**src/rtl/timer_pkg.sv**
```systemverilog
`default_nettype none
// ============================================================================
//  Module      : timer_pkg
//  Description : Shared types and constants for the timer_scan stopwatch:
//                controller states, special display codes, BCD digit limits
//                and the active-low digit-select helper.
//  Revision    : 1.0 - initial release
// ============================================================================
package timer_pkg;

  // Controller states
  typedef enum logic [1:0] {
    ST_IDLE  = 2'd0,
    ST_RUN   = 2'd1,
    ST_PAUSE = 2'd2,
    ST_OVF   = 2'd3
  } state_t;

  // Codes understood by the downstream 7-segment decoder
  localparam logic [3:0] DIGIT_BLANK = 4'hA;
  localparam logic [3:0] DIGIT_DASH  = 4'hF;

  // BCD wrap values for each position of MM:SS
  localparam logic [3:0] ONES_MAX     = 4'd9;
  localparam logic [3:0] SEC_TENS_MAX = 4'd5;
  localparam logic [3:0] MIN_TENS_MAX = 4'd5;

  // One-hot, active-low select for scan position idx (0 = seconds ones)
  function automatic logic [3:0] digit_sel_n(input logic [1:0] idx);
    return ~(4'b0001 << idx);
  endfunction

endpackage
`default_nettype wire

```
**src/rtl/bcd_digit.sv**
```systemverilog
`default_nettype none
// ============================================================================
//  Module      : bcd_digit
//  Description : One decade of the time count. Counts 0..MAX on inc, wraps
//                to 0 and raises carry combinationally in the wrapping cycle
//                so the next digit advances on the same edge.
//  Revision    : 1.0 - initial release
// ============================================================================
module bcd_digit #(
  parameter logic [3:0] MAX = 4'd9
) (
  input  logic       clk,
  input  logic       rst,
  input  logic       clr,
  input  logic       inc,
  output logic [3:0] value,
  output logic       carry
);

  logic [3:0] r_value;

  // Digit register: clear has priority over increment
  always_ff @(posedge clk) begin
    if (rst || clr) begin
      r_value <= 4'd0;
    end else if (inc) begin
      r_value <= (r_value == MAX) ? 4'd0 : r_value + 4'd1;
    end
  end

  assign value = r_value;
  assign carry = inc && (r_value == MAX);

endmodule
`default_nettype wire

```
**src/rtl/timer_scan.sv**
```systemverilog
`default_nettype none
// ============================================================================
//  Module      : timer_scan
//  Description : MM:SS stopwatch with a 4-digit time-multiplexed scan output
//                feeding a 7-segment decoder. start_stop toggles run/pause,
//                clear returns to IDLE at 00:00, a tick at 59:59 freezes the
//                count and shows dashes until cleared.
//  Options     : define TIMER_SCAN_LZB_EN for leading-zero blanking of the
//                minute digits.
//  Revision    : 1.0 - initial release
// ============================================================================
module timer_scan #(
  parameter int unsigned TICK_DIV = 50000000,
  parameter int unsigned SCAN_DIV = 50000
) (
  input  logic       clk,
  input  logic       rst,
  input  logic       start_stop,
  input  logic       clear,
  output logic [3:0] numbers,
  output logic [3:0] digit_en,
  output logic       running
);

  import timer_pkg::*;

  localparam int unsigned        TICK_W    = $clog2(TICK_DIV);
  localparam int unsigned        SCAN_W    = $clog2(SCAN_DIV);
  localparam logic [TICK_W-1:0]  TICK_LAST = TICK_W'(TICK_DIV - 1);
  localparam logic [SCAN_W-1:0]  SCAN_LAST = SCAN_W'(SCAN_DIV - 1);

  state_t            r_state;
  state_t            w_state_next;
  logic              w_run;
  logic              w_ovf;

  logic [TICK_W-1:0] r_tick_cnt;
  logic              w_tick;
  logic              w_at_max;
  logic              w_inc;

  logic [3:0]        w_sec_ones, w_sec_tens, w_min_ones, w_min_tens;
  logic              w_so_carry, w_st_carry, w_mo_carry, w_unused_mt_carry;

  logic [SCAN_W-1:0] r_scan_cnt;
  logic [1:0]        r_scan_idx;
  logic              w_scan_adv;
  logic [1:0]        w_idx_next;
  logic [3:0]        w_code;
  logic [3:0]        r_numbers;
  logic [3:0]        r_digit_en;

  // State register
  always_ff @(posedge clk) begin
    if (rst) begin
      r_state <= ST_IDLE;
    end else begin
      r_state <= w_state_next;
    end
  end

  // Next-state logic: clear beats everything, OVF only leaves via clear
  always_comb begin
    w_state_next = r_state;
    if (clear) begin
      w_state_next = ST_IDLE;
    end else begin
      case (r_state)
        ST_IDLE:  if (start_stop) w_state_next = ST_RUN;
        ST_RUN: begin
          if (w_tick && w_at_max) w_state_next = ST_OVF;
          else if (start_stop)    w_state_next = ST_PAUSE;
        end
        ST_PAUSE: if (start_stop) w_state_next = ST_RUN;
        ST_OVF:   w_state_next = ST_OVF;
        default:  w_state_next = ST_IDLE;
      endcase
    end
  end

  // State-decoded outputs
  always_comb begin
    w_run = (r_state == ST_RUN);
    w_ovf = (r_state == ST_OVF);
  end

  assign running = w_run;

  // Seconds prescaler: any exit from RUN discards the partial second
  always_ff @(posedge clk) begin
    if (rst) begin
      r_tick_cnt <= '0;
    end else if (w_run && (w_state_next == ST_RUN) && !w_tick) begin
      r_tick_cnt <= r_tick_cnt + 1'b1;
    end else begin
      r_tick_cnt <= '0;
    end
  end

  assign w_tick   = w_run && (r_tick_cnt == TICK_LAST);
  assign w_at_max = (w_sec_ones == ONES_MAX) && (w_sec_tens == SEC_TENS_MAX) &&
                    (w_min_ones == ONES_MAX) && (w_min_tens == MIN_TENS_MAX);
  // At 59:59 the final tick is swallowed so the count freezes instead of wrapping
  assign w_inc    = w_tick && !w_at_max;

  bcd_digit #(.MAX(ONES_MAX)) u_sec_ones (
    .clk(clk), .rst(rst), .clr(clear), .inc(w_inc),
    .value(w_sec_ones), .carry(w_so_carry)
  );

  bcd_digit #(.MAX(SEC_TENS_MAX)) u_sec_tens (
    .clk(clk), .rst(rst), .clr(clear), .inc(w_so_carry),
    .value(w_sec_tens), .carry(w_st_carry)
  );

  bcd_digit #(.MAX(ONES_MAX)) u_min_ones (
    .clk(clk), .rst(rst), .clr(clear), .inc(w_st_carry),
    .value(w_min_ones), .carry(w_mo_carry)
  );

  bcd_digit #(.MAX(MIN_TENS_MAX)) u_min_tens (
    .clk(clk), .rst(rst), .clr(clear), .inc(w_mo_carry),
    .value(w_min_tens), .carry(w_unused_mt_carry)
  );

  // Free-running scan slot counter and digit index
  always_ff @(posedge clk) begin
    if (rst) begin
      r_scan_cnt <= '0;
      r_scan_idx <= 2'd0;
    end else begin
      r_scan_cnt <= w_scan_adv ? '0 : r_scan_cnt + 1'b1;
      if (w_scan_adv) r_scan_idx <= r_scan_idx + 2'd1;
    end
  end

  assign w_scan_adv = (r_scan_cnt == SCAN_LAST);
  assign w_idx_next = w_scan_adv ? r_scan_idx + 2'd1 : r_scan_idx;

  // Display code for the digit about to be selected
  always_comb begin
    w_code = 4'h0;
    case (w_idx_next)
      2'd0:    w_code = w_sec_ones;
      2'd1:    w_code = w_sec_tens;
      2'd2:    w_code = w_min_ones;
      default: w_code = w_min_tens;
    endcase
`ifdef TIMER_SCAN_LZB_EN
    if ((w_idx_next == 2'd3) && (w_min_tens == 4'd0)) begin
      w_code = DIGIT_BLANK;
    end
    if ((w_idx_next == 2'd2) && (w_min_tens == 4'd0) && (w_min_ones == 4'd0)) begin
      w_code = DIGIT_BLANK;
    end
`endif
    if (w_ovf) w_code = DIGIT_DASH;
  end

  // Code and select registered together so they never skew
  always_ff @(posedge clk) begin
    if (rst) begin
      r_numbers  <= 4'h0;
      r_digit_en <= 4'b1110;
    end else begin
      r_numbers  <= w_code;
      r_digit_en <= digit_sel_n(w_idx_next);
    end
  end

  assign numbers  = r_numbers;
  assign digit_en = r_digit_en;

endmodule
`default_nettype wire

```
**config.mk**
```make
export PLATFORM = asap7
export DESIGN_NAME = timer_scan
export DESIGN_NICKNAME = d
export VERILOG_FILES = /design/src/rtl/timer_pkg.sv /design/src/rtl/bcd_digit.sv /design/src/rtl/timer_scan.sv
export SDC_FILE = /design/constraint.sdc
export NUM_CORES = 1
export LEC_CHECK = 0
export BUFFER_PORTS_ARGS = -buffer_cell BUFx4_ASAP7_75t_R
export CAP_MARGIN = 25
export CORE_MARGIN = 1.2
export CORE_UTILIZATION = 30
export CORNER = BC
export CTS_CLUSTER_SIZE = 40
export DETAILED_ROUTE_END_ITERATION = 7
export PLACE_DENSITY_LB_ADDON = 0.05
export RECOVER_POWER = 100
export SETUP_SLACK_MARGIN = 50.0
export SLEW_MARGIN = 40
export SYNTH_ARGS = -nofsm -noshare
export SYNTH_HDL_FRONTEND = slang
export SYNTH_SLANG_ARGS = --single-unit
export TNS_END_PERCENT = 5
```
**constraint.sdc**
```tcl
# times in ps, capacitances in fF
create_clock -name clk -period 670 [get_ports clk]
set_clock_uncertainty 15 [all_clocks]
set_input_delay 0 -clock clk [delete_from_list [all_inputs] [get_ports clk]]
set_output_delay 0 -clock clk [all_outputs]
set_load 1 [all_outputs]
```
[Word-level counts from Yosys, hierarchy flattened]
Cells that the tools add are included.
Operators by class
  add/subtract/negate cells: 7
  equality and inequality tests: 12
  shift operators: 1
  mux-type cells: 12
  bitwise operators: 2
  reduce and logical (&&, ||, !) cells: 19
Operator list (count)
  adder 26 x 1 -> 26 bit (second input constant): 1
  == test 26 bit (second input constant): 1
  two-way mux 4 bit: 5
  adder 16 x 1 -> 16 bit (second input constant): 1
  adder 4 x 1 -> 4 bit (second input constant): 4
  == test 16 bit (second input constant): 1
  one-hot mux 4 bit (3 select lines): 1
  logical AND 1 bit: 11
  two-way mux 2 bit: 5
  == test 4 x 3 -> 1 bit (second input constant): 2
  == test 4 bit (second input constant): 2
  == test 2 x 1 -> 1 bit (second input constant): 3
  == test 2 bit (second input constant): 3
  one-hot mux 2 bit (3 select lines): 1
  OR reduction 2 bit: 3
  zero test 2 bit: 2
  NOT 4 bit: 1
  left shift 1 x 2 -> 4 bit (first input constant): 1
  adder 2 x 1 -> 2 bit (second input constant): 1
  zero test 1 bit: 2
  logical OR 1 bit: 1
  NOT 1 bit: 1
Word-level totals
  bits in registers: 70
  output and inout port bits: 9

[Logic depth before layout (Yosys ltp)]
Gate-level depths: netlist (run 1).
  depth after elaboration: 13
  mapped depth: 7

[Modules after synthesis]
A second synthesis (run 1) with hierarchy kept.
Second synthesis, totals
  cells, all modules: 399
  area total of the unflattened synthesis: 50.593 um^2
Modules (own cells, without submodules)
  timer_scan: times used 1, cells each 297, area an instance 37.762 um^2
  bcd_digit at u_min_ones ...: times used 2, cells each 27, area an instance 3.368 um^2
  bcd_digit at u_min_tens ...: times used 2, cells each 24, area an instance 3.047 um^2

[Least setup slack after synthesis (run 1)]
OpenSTA, ideal clock, no wires.
  kind: register to register
  from: register r_tick_cnt[0]
  to: register r_tick_cnt[23]
  setup time: 15.0 ps
  arrival time: 232.5 ps
  required time: 640.0 ps
  path slack: 407.5 ps
  cell stages (with the launch flop): 7
  buffers on the path: 0
  clock period less this slack: 262.5 ps
  cell sequence: DFFHQNx1 > OR5x2 > OR4x2 > OR4x2 > OR3x1 > XOR2x2 > AND2x2
Between the ends
  cells in the longest elaborated chain, start to end: 11
  elaborated cells on any way between the ends: 13
  those cells by class: add/sub (1); eq/ne (2); mux (3); bitwise (1); reduce/logical (6)
RTL lines
  from (decl): RTL line timer_scan.sv:37  | logic [TICK_W-1:0] r_tick_cnt;
  from (signal assigned): RTL line timer_scan.sv:94  | r_tick_cnt <= r_tick_cnt + 1'b1;
  == test 26 bit: RTL line timer_scan.sv:100  | assign w_tick = w_run && (r_tick_cnt == TICK_LAST);
  logical AND 1 bit: RTL line timer_scan.sv:100
  logical AND 1 bit: RTL line timer_scan.sv:71  | if (w_tick && w_at_max) w_state_next = ST_OVF;
  two-way mux 2 bit: RTL line timer_scan.sv:71
  one-hot mux 2 bit (3 select lines): RTL line timer_scan.sv:68  | case (r_state)
  two-way mux 2 bit: RTL line timer_scan.sv:65  | if (clear) begin
  == test 2 x 1 -> 1 bit: RTL line timer_scan.sv:93  | end else if (w_run && (w_state_next == ST_RUN) && !w_tick) begin
  logical AND 1 bit (2 in series): RTL line timer_scan.sv:93
  NOT 1 bit (no line)
  OR reduction 2 bit (no line)
Several ways; a longest one is shown, not always the timed one.
A chain may end at the register's enable or synchronous reset.

[Worst setup path after layout (run 1)]
  from: register r_tick_cnt[16]
  to: register r_tick_cnt[19]
Same word-level chain as after synthesis.

==> results by group, run 1 <==
Clock network
  • H-Tree Depth: 3
  • Clock Tree Root: BUFx4
  • Num CTS Buffers: 9
  • Post-CTS setup buffer count: 0
  • Clk sinks: 70
  • CTS max path bufs: 2
  • Post-CTS sizing: 0
  • Clock Latency Late Sink: 47 ps
  • Clock-pin slew on the worst setup and hold paths: approximately 18 ps
  • CTS tree: done

Floorplan
  • # rows: 45
  • # IOs: 13
  • Die area: 224 sq um
  • Starting Density: a little under a third
  • Die height: approximately 15 um
  • Die Wd: ~15 um
  • CORE AREA: about 150 sq um

Drt
  • Highest Signal Layer: M5
  • Via density per instance: 6.57
  • ANT nets after route: 0
  • Pre-antenna DRT Iters: 3
  • Final wirelength: between 800 and 900 um
  • Starting DRT DRC Count: about 110
  • Wire length on M2: slightly below 400 um
  • DR vias: 3154
  • Average routed wire per standard cell: 1.82 um
  • M4 routed wirelength: between 30 and 40 um
  • # DRC: 0
  • Wire length on M3: a little over 400 um

Logic synthesis
  • Sequential-to-total area share from yosys stat: 43.1%
  • Cells after synthesis: around 360
  • List of most frequent post-synthesis cells: 70 x DFFHQNx1, 42 x INVx1, 32 x AND3x1, 26 x NAND2x1
  • Post-Syn Nets: around 360
  • Top-count cell post-synth: DFFHQNx1
  • Netlist Area Pre-Place: ~47 sq um
  • Synth unique cells: 33
  • Largest cells by area after synthesis: DFFHQNx1 43%, AND3x1 5.9%, NAND2x1 4.8%
  • Synth top area share: a little over two fifths
  • YS warnings: 1
  • Post-synthesis register bit count: 70
  • Top cell type by total area after synthesis: DFFHQNx1
  • Top_reg_cell synth: DFFHQNx1
  • Syn Area/Cell: approximately 0.13 sq um
  • FFs w/ async S/R, synth: 0%

Worst setup path
  • WP data required: between 700 and 800 ps
  • Largest fanout on the critical path: 25
  • CP endpoint kind: flip-flop
  • Start of the worst register-to-register path: r_tick_cnt[16]$_SDFF_PP0_
  • CP startpoint: r_tick_cnt[16]$_SDFF_PP0_
  • Setup CP Type: flip-flop to flip-flop
  • Critical Path AT: roughly 340 ps
  • Crit start category: flip-flop

Power and ir drop
  • Leak pwr: roughly 0.034 uW
  • Power Density: between 5000 and 6000 mW/mm^2
  • VDD IR-drop max: roughly 0.0013 V

Job
  • Max-cap violations: 0

GRT
  • Vias in the first global route: 2982
  • Grt ovf: 0
  • GRT Total Usage: roughly 5%
  • Largest net degree at the start of global routing: 26
  • First-pass GRT wire length: 1400 um

Finish
  • Share of layout cells above drive strength 1: slightly below 30%
  • Fillers: between 700 and 800
  • Synth-to-Final Area Change: 14.1%
  • ANT cells: 0
  • Final #Nets: 389

Timing
  • Worst-Margin Slew: 128 ps
  • Sum Neg Setup Slack: 0 ps
  • Period utilization: between 40% and 50%
  • Unrepaired setup endpoints after global routing: no
  • Max-slew headroom: 59.8%
  • Max Slew Vio Count: 0
  • Worst hold margin: ~1.5 ps
  • Final Critical Period: roughly 300 ps
  • Max Freq: 3280 MHz
  • Final setup viols: 0
  • Endpoints failing hold: 0

Placed design
  • GPL Wtd Cong: about 0.54
  • Port Buf Inserts: 12
  • Dpl hpwl: approximately 620 um

Min path
  • Worst Hold Class: primary input to flip-flop
  • Min-delay src: rst

Outcome
  • Outcome: complete, no violations
what timing repair did:
item	4_1_cts	5_1_grt
endpoints found under the hold margin	36	0
hold buffers	15	0
endpoints found under the setup margin	0	0
report_power, final:
part	internal (uW)	switching, uW
logic	3.98	3.91
registers	158	1.14
clock network	89.1	58.2
total	251	63.2
worst paths after layout:
kind	to	slack [ps]	cells past startpoint
hold reg to reg	r_tick_cnt[4]$_SDFF_PP0_	31	2
hold / removal	r_scan_cnt[2]$_SDFF_PP0_	2	5
setup reg to reg	r_tick_cnt[19]$_SDFF_PP0_	366	6
setup / recovery	r_tick_cnt[19]$_SDFF_PP0_	366	6
sequential cells by signal, indices dropped and copies added, names as in the netlist:
signal            flops
r_tick_cnt           26
u_min_ones.value      4
r_state               2
u_sec_tens.value      4
digit_en              4
u_min_tens.value      4
r_scan_cnt           16
r_scan_idx            2
numbers               4
u_sec_ones.value      4
cells in the final DEF, fill, tap and decap left out, drive strengths merged, types with 2 or more instances in the layout:
cell type / Yosys / routed
DFFHQN: 70 / 70
BUF: 8 / 43
INV: 42 / 42
AND3: 32 / 32
NAND2: 26 / 26
OR3: 24 / 24
AND2: 22 / 22
OR4: 17 / 17
OAI21: 14 / 14
OR2: 13 / 13
OR5: 12 / 12
AO21: 11 / 11
AND4: 10 / 10
NOR2: 9 / 9
XNOR2: 9 / 9
XOR2: 8 / 8
OA211: 8 / 8
AO32: 4 / 4
AO222: 3 / 3
AOI211: 3 / 3
OA21: 3 / 3
NOR3: 2 / 2
AOI21: 2 / 2
layer usage:
| layer | track usage (%) | vias to the layer above |
|---|---|---|
| M4 | 1.29 | 24 |
| M5 | 2.19 | 0 |
| M3 | 9.20 | 97 |
| M2 | 11.3 | 1725 |
| M1 | - | 1308 |
| M6 | 0 | 0 |
| M7 | 0 | - |
final cells by class:
class / count / area (sq um) / share of cell area, %
Clock buffer: 16 / 2.32 / 4.29
Inverter: 42 / 1.84 / 3.40
Multi-Input combinational cell: 235 / 24.5 / 45.4
Sequential cell: 70 / 20.4 / 37.8
Tap cell: 90 / 2.62 / 4.86
Timing Repair Buffer: 27 / 2.32 / 4.29
metrics by stage:
step / power [uW] / utilization (%) / setup WS, ps / cells / instance area, sq um
after global placement: 171 / 33.4 / 361 / 449 / 50.6
after CTS: 316 / 35.6 / 364 / 480 / 54.0
after detailed placement: 171 / 33.4 / 358 / 449 / 50.6
after global routing: 322 / 35.6 / 353 / 480 / 54.0
after floorplan: 170 / - / 407 / 355 / 47.3
final: 314 / 35.6 / 366 / 480 / 54.0
critical path, stage by stage (launching register included):
cell	delay, ps
DFFHQNx1	54
NAND2x1	9
OR5x1	32
OR5x1	48
OR2x2	29
AND4x1	58
OA211x2	55
kinds of logic after synthesis:
group / Yosys count / share of synthesized area [%]
and+or+nand+nor: 168 / 33.5
DFF: 70 / 43.1
AOI/OAI and AO/OA: 50 / 12.4
buffers and inverters: 50 / 5.14
xor gates and xnor gates: 17 / 5.79
Note: power is estimated with default switching activity, not from simulation.
==> run 2: changes to the inputs <==
==> constraint.sdc (replaced) <==
# times in ps, capacitances in fF
create_clock -name clk -period 250 [get_ports clk]
set_clock_uncertainty 15 [all_clocks]
set_input_delay 0 -clock clk [delete_from_list [all_inputs] [get_ports clk]]
set_output_delay 0 -clock clk [all_outputs]
set_load 1 [all_outputs]
==> run 2 against run 1 <==
Effect of this change:
- global-route usage rose by 0.26 points
- final cell count increased by 9.6%
- flip-flop and latch count is the same
- routed wire length rose by 3.4%
- design area up 6.3%
- critical endpoint unchanged
- largest cell class unchanged
- highest routed layer unchanged
==> results by group, run 2 (synthesis gave the netlist of run 1 again) <==
Outcome
  • Outcome: complete, no violations

Finish
  • ANT cells: 0 (unchanged)
  • Most frequent cells in the layout: 69 x DFFHQNx1, 42 x INVx1, 36 x BUFx3, 32 x AND3x1
  • Commonest non-fill, non-tap cell in the layout: DFFHQNx1
  • Share of layout cells above drive strength 1: 36.9% (+7.7 points)
  • Sequential cell area: 20.4 sq um (about the same)
  • Fillers: 758 (-0.26%)
  • Multi-input logic area: 24.5 sq um (unchanged)
  • Register name with the most flops: r_tick_cnt
  • Final #Nets: 435 (+12%)
  • Max FFs per register: 26 (unchanged)
  • Synth-to-Final Area Change: 21.3%
  • Largest regs: r_tick_cnt: 26 flops, r_scan_cnt: 16 flops

Drt
  • # DRC: 0 (unchanged)
  • Starting DRT DRC Count: 53 (-50%)
  • Average routed wire per standard cell: 1.72 um (-5.6%)
  • ANT nets after route: 0 (unchanged)
  • Final wirelength: 904 um (+3.4%)
  • Pre-antenna DRT Iters: 4 (+1)
  • Via density per instance: 6.22 (-5.4%)
  • DR vias: 3271 (+3.7%)

Floorplan
  • # IOs: 13 (unchanged)
  • Starting Density: 31.2% (unchanged)
  • # rows: 45 (unchanged)
  • Die height: 15.0 um (unchanged)
  • CORE AREA: 152 sq um (unchanged)
  • Die area: 224 sq um (unchanged)
  • Die Wd: 15.0 um (unchanged)

Timing
  • Unrepaired setup endpoints after global routing: yes
  • Endpoints failing hold: 0 (unchanged)
  • Final Critical Period: 244 ps (-60.2 ps)
  • Period utilization: 97.7% (+52 points)
  • Max-slew headroom: 76.9% (+17 points)
  • Post-route setup slack: 5.73 ps (-360 ps)
  • Worst-Margin Slew: 73.8 ps (-54.7 ps)
  • Max Slew Vio Count: 0 (unchanged)
  • Final setup viols: 0 (unchanged)
  • Max Freq: 4090 MHz (+25%)

Job
  • Max-cap violations: 0 (unchanged)

Placed design
  • Pre-CTS WS: -2.60 ps (-361 ps)
  • Port Buf Inserts: 12 (unchanged)
  • GPL Wtd Cong: 0.527 (-2.6%)
  • Dpl hpwl: 646 um (+4.6%)

Worst setup path
  • CP endpoint kind: flip-flop
  • Largest fanout on the critical path: 6 (-76%)
  • WP data required: 273 ps (-428 ps)
  • Crit start category: flip-flop
  • Setup CP Type: flip-flop to flip-flop
  • Critical Path AT: 268 ps (-68 ps)

Power and ir drop
  • Leak pwr: 0.0394 uW (+17%)
  • VDD IR-drop max: 0.00354 V (+170%)
  • Total power: 771 uW (+150%)
  • Power Density: 13400 mW/mm^2 (+130%)

Clock network
  • Num CTS Buffers: 9 (unchanged)
  • Clock Tree Root: BUFx4
  • CTS tree: done
  • CTS max path bufs: 2 (unchanged)
  • Clock Latency Late Sink: 47 ps (about the same)
  • Clk sinks: 70 (unchanged)
  • Clock-pin slew on the worst setup and hold paths: 17 ps (about the same)
  • H-Tree Depth: 3 (unchanged)

GRT
  • Grt ovf: 0 (unchanged)
  • GRT Total Usage: 5.17% (+0.26 points)
  • First-pass GRT wire length: 1490 um (+6.1%)
  • Vias in the first global route: 3153 (+5.7%)
  • Largest net degree at the start of global routing: 22 (-15%)

Min path
  • Worst Hold Class: primary input to flip-flop
## run 2: cell count changes in the layout (fill, tap and decap cells not counted)
cell      before  now
BUFx3          0   36
BUFx4f         1    2
BUFx2         17   26
BUFx12         3    2
BUFx24         1    0
DFFHQNx1      70   69
INVx3          0    2
DFFHQNx2       0    1
## run 2: metal layers
metal  vias up  wire (um)  GRT usage, %
M4          23         28          1.17
M3          72        432          9.86
M1        1400          -             -
M2        1776        416          12.0
M6           0          0             0
M5           0         27          2.19
M7           -          0             0
## run 2: path summary, 6_finish.rpt
| check | startpoint | to | slack [ps] | cells past startpoint |
|---|---|---|---|---|
| worst min register to register | r_tick_cnt[15]$_SDFF_PP0_ | r_tick_cnt[15]$_SDFF_PP0_ | 31 | 2 |
| worst max register to register | r_tick_cnt[0]$_SDFF_PP0_ | r_tick_cnt[19]$_SDFF_PP0_ | 6 | 7 |
| worst min-delay path | clear | u_min_tens.value[2]$_SDFFE_PP0P_ | 8 | 7 |
| worst max-delay path | r_tick_cnt[0]$_SDFF_PP0_ | r_tick_cnt[19]$_SDFF_PP0_ | 6 | 7 |
## run 2: stage by stage
| step | hold WS [ps] | cell area [sq um] | setup TNS (ps) | std cells | util, % |
|---|---|---|---|---|---|
| CTS | 4.33 | 57.6 | 0 | 525 | 38.0 |
| finish | 7.88 | 57.4 | 0 | 526 | 37.9 |
| floorplan | -9.06 | 47.4 | -21.3 | 355 | - |
| global placement | 11.5 | 54.1 | -0.902 | 488 | 35.7 |
| detailed placement | 11.5 | 54.1 | -2.60 | 488 | 35.7 |
| global route | 4.64 | 57.4 | 0 | 526 | 37.9 |
## run 2: report_power, final
group | leakage, uW | total, uW | switching (uW) | internal [uW]
Clock | 0.00146 | 320 | 152 | 168
Sequential | 0.0115 | 425 | 1.73 | 423
Combinational | 0.0264 | 26.0 | 12.9 | 13.1
Total | 0.0394 | 771 | 167 | 604
## run 2: cell type report
type | instances | area share [%]
well taps | 90 | 4.57
clock inverters | 2 | 0.254
repair buffers | 73 | 10.8
multi-input cells | 235 | 42.7
inverters | 42 | 3.20
clock buffers | 14 | 2.95
flip-flops and latches | 70 | 35.6
## run 2: timing repair
action / 4_1_cts / 5_1_grt
resized for setup: 1 / 0
pin swaps: 13 / 0
hold buffers: 13 / 0
gates cloned: 1 / 0
setup buffers: 7 / 1
endpoints found under the setup margin: 67 / 67
hold endpoints to repair: 48 / 0
## run 2: critical path, cell delays in order (launching register included)
cell	delay (ps)
DFFHQNx1	39
OR5x2	46
OR4x2	35
BUFx3	19
OR2x2	21
OR4x1	31
NAND2x1	9
OA211x2	20
==> run 3: changes to the inputs <==
==> constraint.sdc (replaced) <==
# times in ps, capacitances in fF
create_clock -name clk -period 220 [get_ports clk]
set_clock_uncertainty 15 [all_clocks]
set_input_delay 0 -clock clk [delete_from_list [all_inputs] [get_ports clk]]
set_output_delay 0 -clock clk [all_outputs]
set_load 1 [all_outputs]
==> run 3 against run 2 <==
Effect of this change:
- the flow now finishes with violations (setup timing)
- via count increased by 6.3%
- combinational power up 21%
- sequential share of layout area down 2.5 points
- global-route usage grew 0.22 points
- largest power group unchanged
- critical path depth shrank 1
- first-iteration DRC count is 85% higher
- count of clock-buffer cells in the layout grew 1
- sequential power up 14%
- flip-flop and latch count unchanged
- routed wire length grew 4.5%
- highest routed layer unchanged
- utilization increased by 2.8 points
==> results by group, run 3 (synthesis gave the netlist of run 1 again) <==
Worst setup path
  • CP max-delay cell: OR5x2
  • CP endpoint kind: flip-flop
  • Largest fanout on the critical path: 5 (-1)
  • Critical Path AT: 265 ps (-3 ps)
  • Max stage delay on crit path: 47 ps (about the same)
  • CP Cell Sequence: OR5x2 > OR4x2 > OR4x2 > OR3x1 > XOR2x2 > AND2x2
  • WP data required: 244 ps (-29 ps)
  • Setup CP Type: flip-flop to flip-flop
  • CP most frequent cell: OR4x2
  • Crit start category: flip-flop

Timing
  • Max-slew headroom: 86.3% (+9.3 points)
  • Final Critical Period: 241 ps (-3.65 ps)
  • Max Freq: 4160 MHz (+1.5%)
  • Period utilization: 109% (+12 points)
  • Worst-Margin Slew: 44.0 ps (-29.8 ps)
  • Final setup viols: 35 (+35)
  • Endpoints failing hold: 0 (unchanged)
  • Max Slew Vio Count: 0 (unchanged)
  • Worst hold margin: 7.17 ps (-0.714 ps)
  • Sum Neg Setup Slack: -313 ps (-313 ps)
  • Post-route setup slack: -20.6 ps (-26.4 ps)
  • Unrepaired setup endpoints after global routing: yes

Drt
  • Final wirelength: 945 um (+4.5%)
  • Wire length on M2: 423 um (+1.7%)
  • Starting DRT DRC Count: 98 (+85%)
  • Via density per instance: 6.14 (-1.2%)
  • ANT nets after route: 0 (unchanged)
  • Average routed wire per standard cell: 1.67 um (-2.9%)
  • DR vias: 3476 (+6.3%)
  • Wire length on M3: 464 um (+7.4%)
  • Pre-antenna DRT Iters: 3 (-1)
  • M4 routed wirelength: 40 um (+43%)
  • # DRC: 0 (unchanged)

Finish
  • Max FFs per register: 26 (unchanged)
  • ANT cells: 0 (unchanged)
  • Register name with the most flops: r_tick_cnt
  • Share of layout cells above drive strength 1: 43.1% (+6.1 points)
  • Most frequent cells in the layout: 80 x BUFx3, 69 x DFFHQNx1, 40 x INVx1, 32 x AND3x1, 26 x NAND2x1
  • Largest regs: r_tick_cnt: 26 flops, r_scan_cnt: 16 flops
  • Post-route cell area: 61.7 sq um (+7.4%)
  • Commonest non-fill, non-tap cell in the layout: BUFx3
  • Synth-to-Final Area Change: 30.3%
  • Final #Nets: 476 (+9.4%)
  • Fillers: 785 (+3.6%)

Job
  • Max-cap violations: 0 (unchanged)

Floorplan
  • # rows: 45 (unchanged)
  • CORE AREA: 152 sq um (unchanged)
  • Starting Density: 31.2% (unchanged)
  • Die Wd: 15.0 um (unchanged)
  • # IOs: 13 (unchanged)
  • Die area: 224 sq um (unchanged)
  • Die height: 15.0 um (unchanged)

Power and ir drop
  • Leak pwr: 0.0466 uW (+19%)
  • VDD IR-drop max: 0.00334 V (-5.8%)
  • Total power: 859 uW (+11%)
  • Power Density: 13900 mW/mm^2 (+3.8%)

Clock network
  • Clock-pin slew on the worst setup and hold paths: 16 ps (about the same)
  • Clk sinks: 70 (unchanged)
  • CTS max path bufs: 2 (unchanged)
  • Num CTS Buffers: 9 (unchanged)
  • CTS tree: done
  • Clock Latency Late Sink: 47 ps (about the same)
  • Clock Tree Root: BUFx4
  • H-Tree Depth: 3 (unchanged)

GRT
  • Grt ovf: 0 (unchanged)
  • Vias in the first global route: 3338 (+5.9%)
  • First-pass GRT wire length: 1540 um (+3.6%)
  • GRT Total Usage: 5.39% (+0.22 points)
  • Largest net degree at the start of global routing: 22 (unchanged)
  • Most Crowded Layer GR: M2
  • Global-route M3 utilization: 10.7% (+0.88 points)
  • M4 usage: 2.11% (+0.94 points)
  • M2 usage: 11.9% (-0.084 points)

Outcome
  • Outcome: finished, violations left
  • Violated checks: setup timing

Min path
  • Worst Hold Class: primary input to flip-flop

Placed design
  • GPL Wtd Cong: 0.540 (+2.4%)
  • Port Buf Inserts: 12 (unchanged)
  • Pre-CTS WS: -25.3 ps (-22.7 ps)
  • DP Area: 58.2 sq um (+7.5%)
  • Dpl hpwl: 704 um (+9.1%)
==> run 3: power by group <==
group / total [uW] / internal [uW] / leakage, uW / switching (uW)
combinational: 31.4 / 16.2 / 0.0339 / 15.1
sequential: 483 / 481 / 0.0115 / 1.85
clock: 345 / 181 / 0.00132 / 163
==> run 3: what timing repair did <==
action                     CTS  global route
pin swaps                   49            29
cloned                       0             0
setup buffers                3             3
setup endpoints to repair   69            69
hold buffers                13             0
resized for setup            4             6
hold endpoints to repair    60             0
==> run 3: critical path: cells and delay by family (launching register included) <==
family	cells	cell delay (ps)
simple gates	5	154
xor+xnor	1	24
flops	1	39
==> run 3: routing by layer <==
layer	vias up	share of wire (%)
M6	0	0
M2	1882	45
M1	1482	-
M7	-	0
M5	0	1.7
M4	16	4.2
M3	96	49
==> run 3: area by class of cell <==
cell class / count / area (sq um) / share of cell area (%)
Timing Repair Buffer: 114 / 10.3 / 16.8
Inverter: 42 / 1.87 / 3.03
Tap cell: 90 / 2.62 / 4.25
Multi-Input combinational cell: 235 / 24.8 / 40.1
Clock buffer: 15 / 1.68 / 2.72
Sequential cell: 70 / 20.4 / 33.1
==> run 3: worst paths after layout <==
kind,startpoint,to,slack [ps],depth (start not counted)
setup / recovery,r_tick_cnt[0]$_SDFF_PP0_,r_tick_cnt[23]$_SDFF_PP0_,-21,6
hold / removal,clear,u_min_tens.value[2]$_SDFFE_PP0P_,7,7
setup reg to reg,r_tick_cnt[0]$_SDFF_PP0_,r_tick_cnt[23]$_SDFF_PP0_,-21,6
hold reg to reg,r_scan_cnt[12]$_SDFF_PP0_,r_scan_cnt[12]$_SDFF_PP0_,32,2
==> run 3: through the flow <==
stage	std cells	utilization [%]
after floorplan	355	-
after global placement	532	38.4
after detailed placement	532	38.4
after CTS	563	40.5
after global routing	566	40.7
final	566	40.7
